===== config.mk =====
export PLATFORM = asap7
export DESIGN_NAME = sp_bram_inf_init
export DESIGN_NICKNAME = d
export VERILOG_FILES = /design/src/rtl/sp_bram_inf_init.sv
export SDC_FILE = /design/constraint.sdc
export NUM_CORES = 2
export LEC_CHECK = 0
export ABC_AREA = 1
export BUFFER_PORTS_ARGS = -buffer_cell BUFx4_ASAP7_75t_R
export CORE_ASPECT_RATIO = 0.75
export CORE_MARGIN = 2
export CORE_UTILIZATION = 65
export CORNER = BC
export CTS_BUF_LIST = BUFx4_ASAP7_75t_R
export DETAILED_ROUTE_END_ITERATION = 6
export PLACE_DENSITY = 0.88
export SLEW_MARGIN = 5
export SYNTH_ARGS = -nofsm -noshare
export SYNTH_HDL_FRONTEND = slang
export SYNTH_SLANG_ARGS = --single-unit
export TNS_END_PERCENT = 20

===== constraint.sdc =====
# times in ps, capacitances in fF
create_clock -name clk -period 450 [get_ports clk]
set_clock_uncertainty 5 [all_clocks]
set_input_delay 112.5 -clock clk [delete_from_list [all_inputs] [get_ports clk]]
set_output_delay 112.5 -clock clk [all_outputs]
set_load 10 [all_outputs]

===== src/rtl/sp_bram_inf_init.sv =====
// sp_bram_inf_init
// Single-port inferred block RAM with per-byte write enables and a selectable
// read-during-write behaviour. Because BRAM contents cannot be reset, a clear
// engine writes G_INIT to every word after reset or on a clr request. The
// read-valid strobe marks each new dout. An optional output register adds one
// cycle of latency.
//
// Ports:
//   clk       in   rising-edge clock
//   rst       in   asynchronous active-high reset (control and output regs only)
//   en        in   access request, honoured only while rdy=1
//   we        in   G_NBE byte-lane write enables, all zero = read
//   addr      in   word address
//   din       in   write data
//   clr       in   single-cycle clear request
//   rdy       out  1 = accepting accesses, 0 = clear engine running
//   dout      out  read data
//   dout_vld  out  one-cycle strobe marking a new dout
module sp_bram_inf_init #(
  parameter int                  G_ADDR  = 6,
  parameter int                  G_WIDTH = 32,
  parameter int                  G_BYTE  = 8,
  parameter int                  G_MODE  = 0,
  parameter int                  G_OREG  = 0,
  parameter logic [G_WIDTH-1:0]  G_INIT  = '0
) (
  input  logic                          clk,
  input  logic                          rst,
  input  logic                          en,
  input  logic [G_WIDTH/G_BYTE-1:0]     we,
  input  logic [G_ADDR-1:0]             addr,
  input  logic [G_WIDTH-1:0]            din,
  input  logic                          clr,
  output logic                          rdy,
  output logic [G_WIDTH-1:0]            dout,
  output logic                          dout_vld
);

  localparam int                G_NBE    = G_WIDTH / G_BYTE;
  localparam int                G_DEPTH  = 2 ** G_ADDR;
  localparam logic [G_ADDR-1:0] ADDR_ONE = {{(G_ADDR-1){1'b0}}, 1'b1};
  localparam logic [G_ADDR-1:0] ADDR_LST = '1;

  typedef enum logic {S_INIT, S_RUN} state_t;

  state_t              state_q, state_d;
  logic [G_ADDR-1:0]   cnt_q, cnt_d;
  logic                vld1_q, vld1_d;
  logic                seen_q, seen_d;
  logic                acc;
  logic                upd;
  logic                init_wr;
  logic [G_WIDTH-1:0]  dout1;

  logic [G_WIDTH-1:0]  mem [G_DEPTH];
  logic [G_WIDTH-1:0]  rdata_q;

  always_comb begin
    acc     = (state_q == S_RUN) && en;
    // No-change mode leaves dout alone on any write.
    upd     = acc && !((G_MODE == 2) && (|we));
    init_wr = (state_q == S_INIT) && !rst;
    state_d = state_q;
    cnt_d   = cnt_q;
    case (state_q)
      S_INIT: begin
        cnt_d = cnt_q + ADDR_ONE;
        if (cnt_q == ADDR_LST) begin
          state_d = S_RUN;
        end
      end
      default: begin
        if (clr) begin
          state_d = S_INIT;
          cnt_d   = '0;
        end
      end
    endcase
    vld1_d = upd;
    // rdata_q has no reset; dout reads as zero until the first real result.
    seen_d = seen_q | upd;
  end

  always_ff @(posedge clk or posedge rst) begin
    if (rst) begin
      state_q <= S_INIT;
      cnt_q   <= '0;
      vld1_q  <= 1'b0;
      seen_q  <= 1'b0;
    end else begin
      state_q <= state_d;
      cnt_q   <= cnt_d;
      vld1_q  <= vld1_d;
      seen_q  <= seen_d;
    end
  end

  // Stage 1: RAM array and its read register (no reset so it maps onto BRAM).
  always_ff @(posedge clk) begin
    if (init_wr) begin
      mem[cnt_q] <= G_INIT;
    end else if (acc) begin
      for (int i = 0; i < G_NBE; i++) begin
        if (we[i]) begin
          mem[addr][i*G_BYTE +: G_BYTE] <= din[i*G_BYTE +: G_BYTE];
        end
      end
    end
    if (upd) begin
      for (int i = 0; i < G_NBE; i++) begin
        // Write-first forwards written lanes; read-first and no-change see the old word.
        if ((G_MODE == 0) && we[i]) begin
          rdata_q[i*G_BYTE +: G_BYTE] <= din[i*G_BYTE +: G_BYTE];
        end else begin
          rdata_q[i*G_BYTE +: G_BYTE] <= mem[addr][i*G_BYTE +: G_BYTE];
        end
      end
    end
  end

  assign dout1 = seen_q ? rdata_q : '0;
  assign rdy   = (state_q == S_RUN);

  // Stage 2: optional output register, keeps draining through clear.
  if (G_OREG != 0) begin : g_oreg
    logic [G_WIDTH-1:0] dout_q, dout_d;
    logic               dout_vld_q, dout_vld_d;

    always_comb begin
      dout_d     = vld1_q ? dout1 : dout_q;
      dout_vld_d = vld1_q;
    end

    always_ff @(posedge clk or posedge rst) begin
      if (rst) begin
        dout_q     <= '0;
        dout_vld_q <= 1'b0;
      end else begin
        dout_q     <= dout_d;
        dout_vld_q <= dout_vld_d;
      end
    end

    assign dout     = dout_q;
    assign dout_vld = dout_vld_q;
  end else begin : g_noreg
    assign dout     = dout1;
    assign dout_vld = vld1_q;
  end

endmodule


==> key figures <==
Worst setup path
  – Setup crit end kind: flip-flop
  – CP startpoint kind: flip-flop
  – Worst-path fanout max: 14
  – Crit path to: mem[51][11]
  – CP Class: flip-flop to flip-flop
  – WP data arrival: 530 ps
  – Reg2reg end: mem[51][11]
  – CP required: 550 ps
  – R2R Path Start: rdy
  – Crit. Startpoint: rdy
  – Worst Reg-to-Reg Cells: 13
  – Reg2reg setup slack: 21 ps

Power and ir drop
  – Worst vdd ir: 7920 uV
  – Lkg Pwr: 1110 nW
  – Total power: 30.8 mW
  – Power Density: 17300 nW/um2

GRT
  – First-pass GRT wire length: 70.8 mm
  – Largest net degree at the start of global routing: 106
  – GRT Resource Usage Total: 18.3%
  – Vias in the first global route: 116k
  – Gr ovfl total: 0

Drt
  – Average wire per standard cell: 3.38 um
  – Detailed-route via count: 132k
  – WL M2: 13.3 mm
  – First DRT Iteration DRCs: 3571
  – Drt total wl: 49.2 mm
  – WL M3: 22.8 mm
  – WL M4: 10.9 mm
  – Via/cell ratio: 9.09
  – ANT nets after route: 0
  – First-pass iteration count of the detailed router: 6
  – DRC Markers: 0

Clock tree
  – CTS-repair resized insts: 0
  – Setup bufs post-CTS: 0
  – Clock transition at the registers of the reported paths: 16 ps
  – CTS Buffer Depth: 4
  – Num CTS Buffers: 340
  – Root buf cell: BUFx4
  – Clk sinks: 2089
  – Post-cts hold buffer count: 2
  – H-tree levels: 5
  – CTS tree: done
  – Clock Latency Late Sink: 122 ps

Yosys
  – Mean area per synthesized cell: 0.122 um2
  – Post-synth top area cell: DFFHQNx1
  – Flops & latches, synth: 2089
  – Post-synth top area share: 35.0%
  – Async set-reset flop share out of synthesis: 0.431%
  – Cell variety after synth: 36
  – Register area share after synthesis: 35.2%
  – Synthesized cell area: 1730 um2
  – Largest cells by area after synthesis: DFFHQNx1, OA21x2, NOR2x1
  – Cells after synthesis: 14.2k
  – Ys Warns: 1
  – Dominant synthesized flop cell: DFFHQNx1

Layout
  – Multi-input gate area: 981 um2
  – Fin nets: 13.9k
  – Area delta synth->final: 2.63%
  – ANT cells: 0
  – Most frequent cells in the layout: NOR2x1, DFFHQNx1, OA21x2
  – Share of cells above drive strength 1: 24.9%
  – Fill count: 12.1k
  – Most common cell after layout, fill and taps aside: NOR2x1
  – Register area: 610 um2

Timing
  – Max-slew violation count: 0
  – RSZ-0062 raised after global routing: false
  – Worst-Margin Slew: 307 ps
  – Worst rel slew slack: 4.18%
  – Min cycle time layout: 429 ps
  – Hold_ws: 16.5 ps
  – Setup violators final: 0
  – Period Utilization, post-route: 95.4%
  – Final Hold Vio Count: 0
  – Fmax: 2.33 GHz

Floorplan
  – Core area: 2640 um2
  – Boundary pin count: 80
  – Die Y: 48.7 um
  – Initial Util: 65.7%
  – Rows: 164
  – Die ar.: 3100 um2
  – Die X: 63.6 um

Placement
  – Port Buffers: 79
  – GPL Wtd Cong: 0.662
  – DPL Wire Length: 32.8 mm

Hold path
  – Hold Crit Depth: 4
  – Worst min path class: primary input to flip-flop

Run
  – Maxcap violations: 0

Outcome
  – Status: completed
==> state kept, by name (all words and copies together) (netlist names) <==
| name | cells |
|---|---|
| mem | 2048 |
| rdy | 1 |
| cnt_q | 6 |
| dout_vld | 1 |
| rdata_q | 32 |
| seen_q | 1 |
==> area by class of cell <==
class,count,area share (%)
tie,9,0.0221
multi-input combinational,9935,55.2
sequential,2089,34.3
clock buffer,519,2.98
clock inverter,37,0.123
inverter,716,1.82
timing repair buffer,777,4.75
tap,494,0.810
==> power by group <==
group | internal, mW | total [mW] | switching [mW]
Combinational | 5.21 | 11.8 | 6.61
Sequential | 11.9 | 13.6 | 1.69
Clock | 2.74 | 5.38 | 2.64
==> worst min-delay path by stage <==
stage                            from     endpoint
after floorplan           mem[38][14]  mem[38][14]
after global placement         seen_q       seen_q
after detailed placement       seen_q       seen_q
after CTS                         rst     dout_vld
after global routing               en       seen_q
final                              en       seen_q
==> cell usage after synthesis, types with 3 or more instances <==
cell type and count:
AND3x1 1422, BUFx4f 3, AOI21x1 407, NOR2x1 2142
INVx3 3, OA21x2 1857, BUFx4 19, NAND2x1 1082
NAND2x2 19, AND2x2 76, OR4x1 192, BUFx2 1345
DFFHQNx1 2080, DFFASRHQNx1 9, AO21x1 748, AOI22x1 22
NOR3x1 18, INVx1 697, BUFx3 41, AO32x1 4
INVx2 16, NAND3x1 256, BUFx6f 22, NOR2x2 7
OR2x2 142, OAI22x1 20, AOI211x1 22, OAI21x1 1492
BUFx5 19
==> through the flow <==
stage          setup slack [ps]  area [um2]  std cells  utilization, %  TNS (ps)
6_report                   20.8        1780      14600            67.5         0
5_1_grt                    22.3        1780      14600            67.5         0
3_5_place_dp              -9.70        1720      14000            65.4      -255
2_1_floorplan              74.0        1730      14200               -         0
3_3_place_gp              -7.56        1720      14000            65.4      -162
4_1_cts                    26.8        1780      14600            67.5         0
==> per-layer routing <==
metal / global-route usage, % / vias to the layer above / share of wire [%]
M2: 39.5 / 70100 / 27
M3: 35.4 / 14000 / 46
M1: - / 46700 / -
M4: 10.1 / 1517 / 22
M5: 4.67 / 95 / 4.1
M6: 0.150 / 8 / 0.22
M7: 0.0569 / - / 0.061
==> critical path: stages (launching register included) <==
cell         delay (ps)
DFFASRHQNx1          74
NOR2x2               25
OAI21x1              17
AND2x4               25
NAND2x1              16
OAI21x1              22
INVx2                19
NOR2x1               21
NAND2x2              17
BUFx3                26
NOR2x2               38
NAND2x1              54
NAND2x1              15
NAND2x1              11
==> kinds of logic (layout without fill, tap and decap cells) <==
kind of cell / Yosys count / in the layout / synth area share (%)
AO/OA/AOI/OAI: 4575 / 4575 / 28.1
AND/OR/NAND/NOR: 5360 / 5360 / 28.5
buffers and inverters: 2167 / 2049 / 8.17
other: 1 / 9 / 0.00253
flip-flops: 2089 / 2089 / 35.2
(Power assumes the default switching activity.)
